### src/rtl/alu_ctrl_pkg.sv
// Shared definitions for the ALU control FSM: opcodes, ALU control words
// and the controller state encoding.
// Optional feature macro: ILLEGAL_TRAP_EN adds the TRAP state.
package alu_ctrl_pkg;

    // Instruction opcodes (instr[15:12]); 7..15 are illegal
    localparam logic [3:0] OP_ADD  = 4'd0;
    localparam logic [3:0] OP_SUB  = 4'd1;
    localparam logic [3:0] OP_SLT  = 4'd2;
    localparam logic [3:0] OP_ADDI = 4'd3;
    localparam logic [3:0] OP_LW   = 4'd4;
    localparam logic [3:0] OP_SW   = 4'd5;
    localparam logic [3:0] OP_BEQ  = 4'd6;

    // ALU control encodings
    localparam logic [3:0] ALU_ADD = 4'b0010;
    localparam logic [3:0] ALU_SUB = 4'b0110;
    localparam logic [3:0] ALU_SLT = 4'b0111;

`ifdef ILLEGAL_TRAP_EN
    typedef enum logic [2:0] {ST_IDLE, ST_DECODE, ST_EXEC, ST_MEM, ST_WB, ST_TRAP} state_t;
`else
    typedef enum logic [2:0] {ST_IDLE, ST_DECODE, ST_EXEC, ST_MEM, ST_WB} state_t;
`endif

endpackage

### src/rtl/alu_ctrl_fsm_if.sv
// Instruction, register-file, ALU and memory signals of the ALU control FSM.
// master: the controller; slave: its environment (fetch, regfile, ALU, memory).
// Optional feature macro: ILLEGAL_TRAP_EN adds the illegal_op flag.
interface alu_ctrl_fsm_if #(
    parameter int DATA_W = 16
);
    logic              instr_valid;
    logic [15:0]       instr;
    logic              instr_ready;
    logic [3:0]        rs_addr;
    logic [3:0]        rt_addr;
    logic [3:0]        rd_addr;
    logic [3:0]        ALU_CTRL;
    logic              alu_src_imm;
    logic [DATA_W-1:0] imm;
    logic [DATA_W-1:0] alu_result;
    logic              mem_req;
    logic              mem_we;
    logic [DATA_W-1:0] mem_addr;
    logic              mem_ack;
    logic              reg_we;
    logic              done;
    logic              branch_taken;
    logic              mem_err;
`ifdef ILLEGAL_TRAP_EN
    logic              illegal_op;
`endif

    modport master (
        input  instr_valid, instr, alu_result, mem_ack,
        output instr_ready, rs_addr, rt_addr, rd_addr, ALU_CTRL, alu_src_imm, imm,
               mem_req, mem_we, mem_addr, reg_we, done, branch_taken, mem_err
`ifdef ILLEGAL_TRAP_EN
        , output illegal_op
`endif
    );

    modport slave (
        output instr_valid, instr, alu_result, mem_ack,
        input  instr_ready, rs_addr, rt_addr, rd_addr, ALU_CTRL, alu_src_imm, imm,
               mem_req, mem_we, mem_addr, reg_we, done, branch_taken, mem_err
`ifdef ILLEGAL_TRAP_EN
        , input illegal_op
`endif
    );

endinterface

### src/rtl/alu_ctrl_decode.sv
// Combinational opcode decoder: ALU control word plus instruction class flags.
module alu_ctrl_decode
    import alu_ctrl_pkg::*;
(
    input  logic [3:0] i_opcode,
    output logic [3:0] o_alu_ctrl,
    output logic       o_alu_src_imm,
    output logic       o_is_mem,
    output logic       o_is_wr,
    output logic       o_is_branch,
    output logic       o_illegal
);

    // Map each opcode to its control word; unknown opcodes flag illegal
    always_comb begin
        // NOTE: every output gets a default before the case, so no path can infer a latch.
        o_alu_ctrl    = ALU_ADD;
        o_alu_src_imm = 1'b0;
        o_is_mem      = 1'b0;
        o_is_wr       = 1'b0;
        o_is_branch   = 1'b0;
        o_illegal     = 1'b0;
        case (i_opcode)
            OP_ADD:  o_is_wr = 1'b1;
            OP_SUB:  begin o_alu_ctrl = ALU_SUB; o_is_wr = 1'b1; end
            OP_SLT:  begin o_alu_ctrl = ALU_SLT; o_is_wr = 1'b1; end
            OP_ADDI: begin o_alu_src_imm = 1'b1; o_is_wr = 1'b1; end
            OP_LW:   begin o_alu_src_imm = 1'b1; o_is_mem = 1'b1; o_is_wr = 1'b1; end
            OP_SW:   begin o_alu_src_imm = 1'b1; o_is_mem = 1'b1; end
            OP_BEQ:  begin o_alu_ctrl = ALU_SUB; o_is_branch = 1'b1; end
            default: o_illegal = 1'b1;
        endcase
    end

endmodule

### src/rtl/alu_ctrl_fsm.sv
// Multi-cycle ALU/memory instruction controller:
// IDLE -> DECODE -> EXEC -> (WB | MEM -> WB/IDLE | IDLE).
// Optional feature macro: ILLEGAL_TRAP_EN -- illegal opcodes lock up in TRAP
// with illegal_op set until reset; otherwise they retire as a NOP.
module alu_ctrl_fsm
    import alu_ctrl_pkg::*;
#(
    parameter int DATA_W      = 16,
    parameter int MEM_TIMEOUT = 15
) (
    input  logic          clk,
    input  logic          rst,
    alu_ctrl_fsm_if.master bus
);

    localparam int CNT_W = (MEM_TIMEOUT < 2) ? 1 : $clog2(MEM_TIMEOUT);
    localparam logic [CNT_W-1:0] CNT_LAST = CNT_W'(MEM_TIMEOUT - 1);

    state_t            r_state;
    logic [3:0]        r_opcode;
    logic              r_instr_ready;
    logic [3:0]        r_rs_addr;
    logic [3:0]        r_rt_addr;
    logic [3:0]        r_rd_addr;
    logic [DATA_W-1:0] r_imm;
    logic [3:0]        r_alu_ctrl;
    logic              r_alu_src_imm;
    logic [DATA_W-1:0] r_mem_addr;
    logic              r_mem_req;
    logic              r_mem_we;
    logic [CNT_W-1:0]  r_mem_cnt;
    logic              r_reg_we;
    logic              r_done;
    logic              r_branch_eval;
    logic              r_mem_err;
`ifdef ILLEGAL_TRAP_EN
    logic              r_illegal_op;
`endif

    logic [3:0] w_alu_ctrl;
    logic       w_alu_src_imm;
    logic       w_is_mem;
    logic       w_is_wr;
    logic       w_is_branch;
    logic       w_illegal;
    logic       w_alu_zero;

    alu_ctrl_decode u_decode (
        .i_opcode      (r_opcode),
        .o_alu_ctrl    (w_alu_ctrl),
        .o_alu_src_imm (w_alu_src_imm),
        .o_is_mem      (w_is_mem),
        .o_is_wr       (w_is_wr),
        .o_is_branch   (w_is_branch),
        .o_illegal     (w_illegal)
    );

    // Controller state machine with registered outputs
    always_ff @(posedge clk or posedge rst) begin
        if (rst) begin
            r_state       <= ST_IDLE;
            r_opcode      <= '0;
            r_instr_ready <= 1'b1;
            r_rs_addr     <= '0;
            r_rt_addr     <= '0;
            r_rd_addr     <= '0;
            r_imm         <= '0;
            r_alu_ctrl    <= ALU_ADD;
            r_alu_src_imm <= 1'b0;
            r_mem_addr    <= '0;
            r_mem_req     <= 1'b0;
            r_mem_we      <= 1'b0;
            r_mem_cnt     <= '0;
            r_reg_we      <= 1'b0;
            r_done        <= 1'b0;
            r_branch_eval <= 1'b0;
            r_mem_err     <= 1'b0;
`ifdef ILLEGAL_TRAP_EN
            r_illegal_op  <= 1'b0;
`endif
        end else begin
            // NOTE: pulses default low with non-blocking assignments; a later
            // assignment in the same pass overrides, so each pulse lasts one cycle.
            r_reg_we      <= 1'b0;
            r_done        <= 1'b0;
            r_branch_eval <= 1'b0;
            case (r_state)
                ST_IDLE: begin
                    if (bus.instr_valid) begin
                        r_opcode      <= bus.instr[15:12];
                        r_rd_addr     <= bus.instr[11:8];
                        r_rs_addr     <= bus.instr[7:4];
                        r_rt_addr     <= bus.instr[3:0];
                        r_imm         <= {{(DATA_W-4){bus.instr[3]}}, bus.instr[3:0]};
                        r_instr_ready <= 1'b0;
                        r_state       <= ST_DECODE;
                    end
                end
                ST_DECODE: begin
                    r_alu_ctrl    <= w_alu_ctrl;
                    r_alu_src_imm <= w_alu_src_imm;
                    r_state       <= ST_EXEC;
                    // Branches and NOPs retire during EXEC, so their done is armed here
                    if (w_is_branch) begin
                        r_done        <= 1'b1;
                        r_branch_eval <= 1'b1;
                    end
`ifndef ILLEGAL_TRAP_EN
                    else if (w_illegal) begin
                        r_done <= 1'b1;
                    end
`endif
                end
                ST_EXEC: begin
                    r_mem_addr <= bus.alu_result;
                    r_alu_ctrl <= ALU_ADD;
                    r_mem_cnt  <= '0;
                    if (w_illegal) begin
`ifdef ILLEGAL_TRAP_EN
                        r_illegal_op  <= 1'b1;
                        r_state       <= ST_TRAP;
`else
                        r_instr_ready <= 1'b1;
                        r_state       <= ST_IDLE;
`endif
                    end else if (w_is_branch) begin
                        r_instr_ready <= 1'b1;
                        r_state       <= ST_IDLE;
                    end else if (w_is_mem) begin
                        r_mem_req <= 1'b1;
                        r_mem_we  <= ~w_is_wr;
                        r_state   <= ST_MEM;
                    end else begin
                        r_reg_we <= 1'b1;
                        r_done   <= 1'b1;
                        r_state  <= ST_WB;
                    end
                end
                ST_MEM: begin
                    // An ack in the final timeout cycle takes priority over the timeout
                    if (bus.mem_ack) begin
                        r_mem_req <= 1'b0;
                        r_mem_we  <= 1'b0;
                        r_done    <= 1'b1;
                        if (w_is_wr) begin
                            r_reg_we <= 1'b1;
                            r_state  <= ST_WB;
                        end else begin
                            r_instr_ready <= 1'b1;
                            r_state       <= ST_IDLE;
                        end
                    end else if (r_mem_cnt == CNT_LAST) begin
                        r_mem_req     <= 1'b0;
                        r_mem_we      <= 1'b0;
                        r_mem_err     <= 1'b1;
                        r_done        <= 1'b1;
                        r_instr_ready <= 1'b1;
                        r_state       <= ST_IDLE;
                    end else begin
                        r_mem_cnt <= r_mem_cnt + 1'b1;
                    end
                end
                ST_WB: begin
                    r_instr_ready <= 1'b1;
                    r_state       <= ST_IDLE;
                end
`ifdef ILLEGAL_TRAP_EN
                ST_TRAP: r_state <= ST_TRAP;
`endif
                default: begin
                    r_instr_ready <= 1'b1;
                    r_state       <= ST_IDLE;
                end
            endcase
        end
    end

    // BEQ resolves on the ALU result present during EXEC, alongside its done pulse
    assign w_alu_zero = (bus.alu_result == '0);

    assign bus.instr_ready  = r_instr_ready;
    assign bus.rs_addr      = r_rs_addr;
    assign bus.rt_addr      = r_rt_addr;
    assign bus.rd_addr      = r_rd_addr;
    assign bus.imm          = r_imm;
    assign bus.ALU_CTRL     = r_alu_ctrl;
    assign bus.alu_src_imm  = r_alu_src_imm;
    assign bus.mem_addr     = r_mem_addr;
    assign bus.mem_req      = r_mem_req;
    assign bus.mem_we       = r_mem_we;
    assign bus.reg_we       = r_reg_we;
    assign bus.done         = r_done;
    assign bus.branch_taken = r_branch_eval & w_alu_zero;
    assign bus.mem_err      = r_mem_err;
`ifdef ILLEGAL_TRAP_EN
    assign bus.illegal_op   = r_illegal_op;
`endif

endmodule
### src/flat_wrapper.sv
// flat-port wrapper written by rule: the top's interface ports become plain ports
module alu_ctrl_fsm_flat import alu_ctrl_pkg::*;
#(
    parameter int DATA_W      = 16,
    parameter int MEM_TIMEOUT = 15
)
  (clk, rst, bus_instr_valid, bus_instr, bus_alu_result, bus_mem_ack, bus_instr_ready, bus_rs_addr, bus_rt_addr, bus_rd_addr, bus_ALU_CTRL, bus_alu_src_imm, bus_imm, bus_mem_req, bus_mem_we, bus_mem_addr, bus_reg_we, bus_done, bus_branch_taken, bus_mem_err);
  alu_ctrl_fsm_if #(.DATA_W(DATA_W)) bus_i ();
  input  logic clk;
  input  logic rst;
  input wire logic [$bits(bus_i.instr_valid)-1:0] bus_instr_valid;
  input wire logic [$bits(bus_i.instr)-1:0] bus_instr;
  input wire logic [$bits(bus_i.alu_result)-1:0] bus_alu_result;
  input wire logic [$bits(bus_i.mem_ack)-1:0] bus_mem_ack;
  output wire logic [$bits(bus_i.instr_ready)-1:0] bus_instr_ready;
  output wire logic [$bits(bus_i.rs_addr)-1:0] bus_rs_addr;
  output wire logic [$bits(bus_i.rt_addr)-1:0] bus_rt_addr;
  output wire logic [$bits(bus_i.rd_addr)-1:0] bus_rd_addr;
  output wire logic [$bits(bus_i.ALU_CTRL)-1:0] bus_ALU_CTRL;
  output wire logic [$bits(bus_i.alu_src_imm)-1:0] bus_alu_src_imm;
  output wire logic [$bits(bus_i.imm)-1:0] bus_imm;
  output wire logic [$bits(bus_i.mem_req)-1:0] bus_mem_req;
  output wire logic [$bits(bus_i.mem_we)-1:0] bus_mem_we;
  output wire logic [$bits(bus_i.mem_addr)-1:0] bus_mem_addr;
  output wire logic [$bits(bus_i.reg_we)-1:0] bus_reg_we;
  output wire logic [$bits(bus_i.done)-1:0] bus_done;
  output wire logic [$bits(bus_i.branch_taken)-1:0] bus_branch_taken;
  output wire logic [$bits(bus_i.mem_err)-1:0] bus_mem_err;
  assign bus_i.instr_valid = bus_instr_valid;
  assign bus_i.instr = bus_instr;
  assign bus_i.alu_result = bus_alu_result;
  assign bus_i.mem_ack = bus_mem_ack;
  assign bus_instr_ready = bus_i.instr_ready;
  assign bus_rs_addr = bus_i.rs_addr;
  assign bus_rt_addr = bus_i.rt_addr;
  assign bus_rd_addr = bus_i.rd_addr;
  assign bus_ALU_CTRL = bus_i.ALU_CTRL;
  assign bus_alu_src_imm = bus_i.alu_src_imm;
  assign bus_imm = bus_i.imm;
  assign bus_mem_req = bus_i.mem_req;
  assign bus_mem_we = bus_i.mem_we;
  assign bus_mem_addr = bus_i.mem_addr;
  assign bus_reg_we = bus_i.reg_we;
  assign bus_done = bus_i.done;
  assign bus_branch_taken = bus_i.branch_taken;
  assign bus_mem_err = bus_i.mem_err;
  alu_ctrl_fsm #(.DATA_W(DATA_W), .MEM_TIMEOUT(MEM_TIMEOUT)) u_core (.clk(clk), .rst(rst), .bus(bus_i));
endmodule
### config.mk
export PLATFORM = asap7
export DESIGN_NAME = alu_ctrl_fsm_flat
export DESIGN_NICKNAME = d
export VERILOG_FILES = /design/src/rtl/alu_ctrl_pkg.sv /design/src/rtl/alu_ctrl_fsm_if.sv /design/src/rtl/alu_ctrl_decode.sv /design/src/rtl/alu_ctrl_fsm.sv /design/src/flat_wrapper.sv
export SDC_FILE = /design/constraint.sdc
export NUM_CORES = 1
export LEC_CHECK = 0
export BUFFER_PORTS_ARGS = -buffer_cell BUFx2_ASAP7_75t_R
export CAP_MARGIN = 15
export CORE_ASPECT_RATIO = 0.75
export CORE_MARGIN = 1.5
export CORE_UTILIZATION = 48
export CORNER = TC
export DETAILED_ROUTE_END_ITERATION = 16
export PLACE_DENSITY = 0.83
export SLEW_MARGIN = 40
export SYNTH_ARGS = -nofsm -noshare
export SYNTH_HDL_FRONTEND = slang
export SYNTH_HIERARCHICAL = 1
export SYNTH_MINIMUM_KEEP_SIZE = 0
export SYNTH_SLANG_ARGS = --single-unit
### constraint.sdc
# times in ps, capacitances in fF
create_clock -name clk -period 280 [get_ports clk]
set_input_delay 70 -clock clk [delete_from_list [all_inputs] [get_ports clk]]
set_output_delay 70 -clock clk [all_outputs]
set_load 2 [all_outputs]
==> metrics.csv, run 1 <==
metric,value,unit
outcome,finished with violations,
Final setup viols,1,
Pwr per Cell Area,25100,nW/µm²
Yosys cell types,35,
crit-path max cell delay,66,ps
Worst EP arrival,267,ps
Leakage,32.7,nW
synthesized area per cell,0.137,µm²
global-route wire length before repair,1290,µm
Post-Syn Instances,283,
post-synthesis compound-gate area fraction,25.2,%
CTS Buf Count,5,
fin crit share,120,%
ys async rst share,100,%
Post-synth top flop,DFFASRHQNx1,
clk buf depth,2,
clock share of power,9.1,%
XOR/XNOR share of the synthesized area,0,%
worst min-delay path category,in2async,
number of hold buffers added after CTS,0,
DRT iter0 DRCs,74,
total power,1.22,mW
clock root cell,BUFx2,
Starting Density,49.7,%
minimum clock period,337,ps
sequential fraction of the synthesis area,49.9,%
# IOs,92,
Worst Path Required,210,ps
die span in x,13.4,µm
sequential cell area,19.3,µm²
final wirelength,818,µm
Core ar.,78.0,µm²
RSZ-0062 raised after global routing,true,
number of routed nets with antenna violations,0,
setup tns final,-57.1,ps
post-CTS setup buffer count,0,
yosys warns,34,
n_diodes,0,
Setup WS post-layout,-57.1,ps
Net Switching,482,µW
DP Cell Count,459,
Syn Std Cell Area,38.7,µm²
GRT Total Usage,6.82,%
Max Slew Vio Count,0,
largest family of logic cells by synthesized area,compound AO/OA/AOI/OAI gates,
design internal power,734,µW
TritonCTS clock tree,built,
Filler cells,442,
critical path peak fanout,1,
"Reg clk slew, reported paths",45,ps
Max Cap Violations,0,
Clock Skews,5.93,ps
Hold Fails Final Rpt,0,
Worst R2R Start,u_core/r_state[0],
die area,144,µm²
DP Worst Slack,-32.3,ps
vias in the first global route,2664,
Critical Path Sink Type,primary output,
port buffer count,91,
Peak VDD IR,7.39,mV
GP Congestion,0.539,
post-synthesis register bit count,51,
R2R cell count,3,
worst-path cell chain,OR4x1 -> OR5x1 -> OR5x1 -> INVx2 -> BUFx6f,
WL per Instance,1.75,µm
critical path start-end classification,reg2out,
slowest cell on the critical path,DFFASRHQNx1,
Layout Cells excl Fill,467,
Cell Rows,28,
DP HPWL,649,µm
"Remaining Overflow, GRT",0,
crit path from,u_core/r_branch_eval,
final net count,446,
area grow syn2layout,25.2,%
die outline height,10.8,µm
Worst-Margin Slew,126,ps
Clock Sinks,51,
Seq pwr share,32.9,%
Simple-Gate Fraction of Synth Area,11.0,%
relative slew slack,60.5,%
most frequent CP cell,OR5x1,
pin count of the biggest net entering global routing,33,
"Clk Latency, worst-skew pair",57,ps
post-layout util,62.2,%
Max Fclk,2970,MHz
drt drc,0,
total number of vias,2941,
Comb pwr share,58.1,%
layout cell share with drive strength beyond 1,42.1,%
failing checks,negative setup slack,
DRT Pass-1 Iters,2,
Multi-input gate area,14.0,µm²
Switching Fraction,39.6,%
Critical Path Source Type,flop,
CTS H-tree lvls,2,
vias per inst,6.30,
Adder-Cell Fraction of Synth Area,0,%
-- cells in the final DEF (no fill, tap or decap), types with 7 or more instances in the layout --
cell type    count
INVx1           53
TIEHIx1         52
BUFx2           95
OAI21x1          7
AND2x2           8
AO21x1          36
INVx2            7
DFFASRHQNx1     51
OA21x2          35
BUFx3            9
-- sequential cells by signal (all words and copies together), names as in the netlist, 3 cells and up --
| name | cells |
|---|---|
| u_core/r_opcode | 4 |
| u_core/bus.mem_addr | 16 |
| u_core/bus.rd_addr | 4 |
| u_core/bus.rs_addr | 4 |
| u_core/r_mem_cnt | 4 |
| u_core/bus.imm | 4 |
| u_core/r_state | 3 |
| u_core/bus.ALU_CTRL | 4 |
-- worst max-delay path: cells and delay by family (launching register included) --
family | cells | cell delay [ps]
flip-flops | 1 | 66
buffers and inverters | 2 | 27
AND/OR/NAND/NOR | 3 | 117
-- metrics by stage --
| stage | hold WS, ps | cell area, µm² |
|---|---|---|
| 3_3_place_gp | 55.3 | 47.6 |
| 6_report | 19.8 | 48.5 |
| 4_1_cts | 22.2 | 48.4 |
| 5_1_grt | 18.2 | 48.5 |
| 2_1_floorplan | 53.7 | 40.9 |
| 3_5_place_dp | 56.6 | 47.6 |
-- kinds of logic (layout without fill, tap and decap cells) --
family / Yosys count / after routing
buffers and inverters: 91 / 169
and+or+nand+nor: 44 / 44
AOI/OAI and AO/OA: 94 / 94
DFF: 51 / 51
other: 3 / 53
-- worst paths after layout --
check                           slack, ps                      end
worst max-delay path                  -57         bus_branch_taken
worst min-delay path                   20   u_core/bus.ALU_CTRL[3]
worst max register to register          7  u_core/bus.mem_addr[15]
worst min register to register         54       u_core/bus.mem_err
max in group asynchronous             175  u_core/bus.mem_addr[11]
min in group clk                       26    u_core/bus.rd_addr[2]
-- cells in the mapped netlist, drive strengths merged, types with 4 or more instances --
cell type / count / area (µm²)
INV: 60 / 2.68
DFFASRHQN: 51 / 19.3
AO21: 37 / 3.25
OA21: 35 / 3.57
BUF: 31 / 2.57
AND2: 9 / 0.846
OAI21: 7 / 0.816
AND3: 6 / 0.539
NAND2: 6 / 0.583
OR4: 6 / 0.627
NOR2: 5 / 0.437
OR5: 5 / 0.583
OR3: 4 / 0.350
-- power by group through the flow --
stage / clock network (mW) / logic (mW) / registers, mW
final: 0.110 / 0.706 / 0.400
after global routing: 0.116 / 0.742 / 0.405
after CTS: 0.112 / 0.709 / 0.399
after detailed placement: 0 / 0.707 / 0.407
after global placement: 0 / 0.699 / 0.405
after floorplan: 0 / 0.575 / 0.399
-- routing by layer --
| metal | up-vias | wire length (µm) | part of all wire [%] | track usage (%) |
|---|---|---|---|---|
| M2 | 1535 | 317 | 39 | 16.1 |
| M4 | 41 | 118 | 14 | 3.44 |
| M3 | 259 | 355 | 43 | 12.6 |
| M6 | 0 | 0 | 0 | 0 |
| M5 | 0 | 26 | 3.2 | 1.35 |
| M1 | 1106 | - | - | - |
| M7 | - | 0 | 0 | 0 |
-- what timing repair did --
action | in CTS | in global routing
resized for setup | 2 | 2
pin swaps | 3 | 1
endpoints found under the setup margin | 1 | 16
-- cell type report --
type	count	area share, %
Tap cell	56	3.37
Clock buffer	7	1.47
Tie cell	53	4.78
Inverter	60	5.63
Clock inverter	1	0.181
Sequential cell	51	39.9
Timing Repair Buffer	101	15.8
Multi-Input combinational cell	138	28.9
Note: power is estimated with default switching activity, not from simulation.
==> inputs of run 2 (changes only) <==
ABC_AREA = 1   (was unset)
GPL_ROUTABILITY_DRIVEN = 1   (was unset)
PLACE_DENSITY = 0.82   (was 0.83)
==> metrics.csv, run 2 <==
metric,value,unit
die outline height,10.9,µm
M4 routed WL,76,µm
Starting Density,50.1,%
WL M3,374,µm
synth cell count leaders,"54 x INVx1, 51 x DFFASRHQNx1, 38 x AO21x1",
# IOs,92,
Critical Path Sink Type,primary output,
number of routed nets with antenna violations,0,
Adder-Cell Fraction of Synth Area,0,%
XOR/XNOR share of the synthesized area,0.404,%
Worst Path Required,210,ps
Clock Skews,6.01,ps
failing checks,negative setup slack,
Max Slew Vio Count,0,
Clock Sinks,51,
TritonCTS clock tree,built,
DRT Pass-1 Iters,3,
sequential fraction of the synthesis area,48.7,%
Final setup viols,1,
area grow syn2layout,23.8,%
largest family of logic cells by synthesized area,simple AND/OR/NAND/NOR gates,
Cell Rows,28,
final net count,455,
Max Fclk,3550,MHz
GRT Total Usage,6.57,%
outcome,finished with violations,
total number of vias,2781,
Post-Syn Instances,291,
total power,1.16,mW
"Reg clk slew, reported paths",44,ps
vias per inst,5.85,
wl on M2,305,µm
Filler cells,411,
post-synthesis compound-gate area fraction,14.6,%
die span in x,13.5,µm
pin count of the biggest net entering global routing,30,
GP Congestion,0.522,
drt drc,0,
critical path start-end classification,reg2out,
top-count cell post-synth,INVx1,
DP Worst Slack,11.7,ps
relative slew slack,65.8,%
Setup WS post-layout,-1.58,ps
"Clk Latency, worst-skew pair",56,ps
global-route wire length before repair,1270,µm
Max Cap Violations,0,
vias in the first global route,2618,
final wirelength,795,µm
die area,147,µm²
minimum clock period,282,ps
CTS Buf Count,5,
Yosys top cell area share,48.7,%
dominant cell type by area after synthesis,DFFASRHQNx1,
clk buf depth,2,
post-synthesis register bit count,51,
Yosys cell types,30,
Core ar.,79.2,µm²
Worst EP arrival,212,ps
CTS H-tree lvls,2,
setup tns final,-1.58,ps
yosys warns,34,
ys async rst share,100,%
Peak VDD IR,8.30,mV
port buffer count,91,
Critical Path Source Type,flop,
max FFs per register,16,
Hold Fails Final Rpt,0,
Pwr per Cell Area,23700,nW/µm²
Syn Std Cell Area,39.7,µm²
n_diodes,0,
layout cell share with drive strength beyond 1,36.5,%
"Remaining Overflow, GRT",0,
Post-synth top flop,DFFASRHQNx1,
Leakage,31.7,nW
clock root cell,BUFx2,
WL per Instance,1.67,µm
post-layout util,62.0,%
RSZ-0062 raised after global routing,true,
top post-synthesis cells by area,"DFFASRHQNx1 49%, AO21x1 8.4%, INVx1 6.0%",
"commonest non-fill, non-tap cell in the layout",BUFx2,
worst min-delay path category,in2reg,
Worst-Margin Slew,109,ps
DP HPWL,642,µm
synthesized area per cell,0.136,µm²
Simple-Gate Fraction of Synth Area,23.3,%
critical path peak fanout,1,
fin crit share,101,%
most frequent cells in the layout,"96 x BUFx2, 52 x TIEHIx1, 51 x INVx1, 51 x DFFASRHQNx1, 38 x AO21x1",
DRT iter0 DRCs,47,
[run 2: through the flow]
step / instance area (µm²) / hold slack, ps / instances
floorplan: 41.9 / 55.2 / 341
global placement: 48.6 / 57.5 / 468
detailed placement: 48.6 / 57.6 / 468
CTS: 49.1 / 25.0 / 475
global route: 49.1 / 24.4 / 475
finish: 49.1 / 26.3 / 475
[run 2: cell type report]
type	count	area, µm²	area share (%)
inverter	60	2.80	5.70
timing repair buffer	98	7.32	14.9
clock buffer	6	0.437	0.891
tie	53	2.32	4.72
clock inverter	1	0.0729	0.148
tap	56	1.63	3.33
sequential	51	19.3	39.4
multi-input combinational	150	15.2	30.9
[run 2: worst max-delay path, cell delays in order, from the launching register on]
cell	delay, ps
DFFASRHQNx1	64
OR3x1	32
OR3x1	30
NOR2x1	11
BUFx3	19
[run 2: worst paths after layout]
kind	start	to	slack, ps	depth (start not counted)
min in group asynchronous	rst	u_core/bus.ALU_CTRL[3]	28	2
max in group asynchronous	rst	u_core/r_state[2]	170	3
max reg2reg	u_core/r_opcode[3]	u_core/bus.instr_ready	16	8
min	bus_alu_result[2]	u_core/bus.mem_addr[2]	26	2
max	u_core/r_branch_eval	bus_branch_taken	-2	4
min reg2reg	u_core/bus.mem_req	u_core/bus.mem_req	56	1
[run 2: cell families (layout without fill, tap and decap cells)]
logic type,Yosys count,in the layout
other cells,3,53
compound gates,59,59
simple gates,90,90
flops,51,51
xor+xnor,1,1
buf+inv,87,165
[run 2: what timing repair did]
action                                 4_1_cts  5_1_grt
gates resized for setup                      1        2
setup buffers                                0        0
endpoints found under the hold margin        0        0
hold buffers                                 0        0
pin swaps                                    2        2
setup endpoints to repair                    1       16
[run 2: power breakdown]
part	leakage, nW	switching (mW)	internal (mW)
Clock	0.486	0.0651	0.0234
Combinational	22.8	0.394	0.302
Sequential	8.42	0.0446	0.334
Total	31.7	0.503	0.659
[run 2: metal layers]
layer | vias up | global-route usage, % | part of all wire [%]
M7 | - | 0 | 0
M6 | 0 | 0 | 0
M1 | 1084 | - | -
M2 | 1460 | 14.8 | 38
M3 | 186 | 12.6 | 47
M5 | 0 | 2.22 | 4.8
M4 | 51 | 2.55 | 9.6
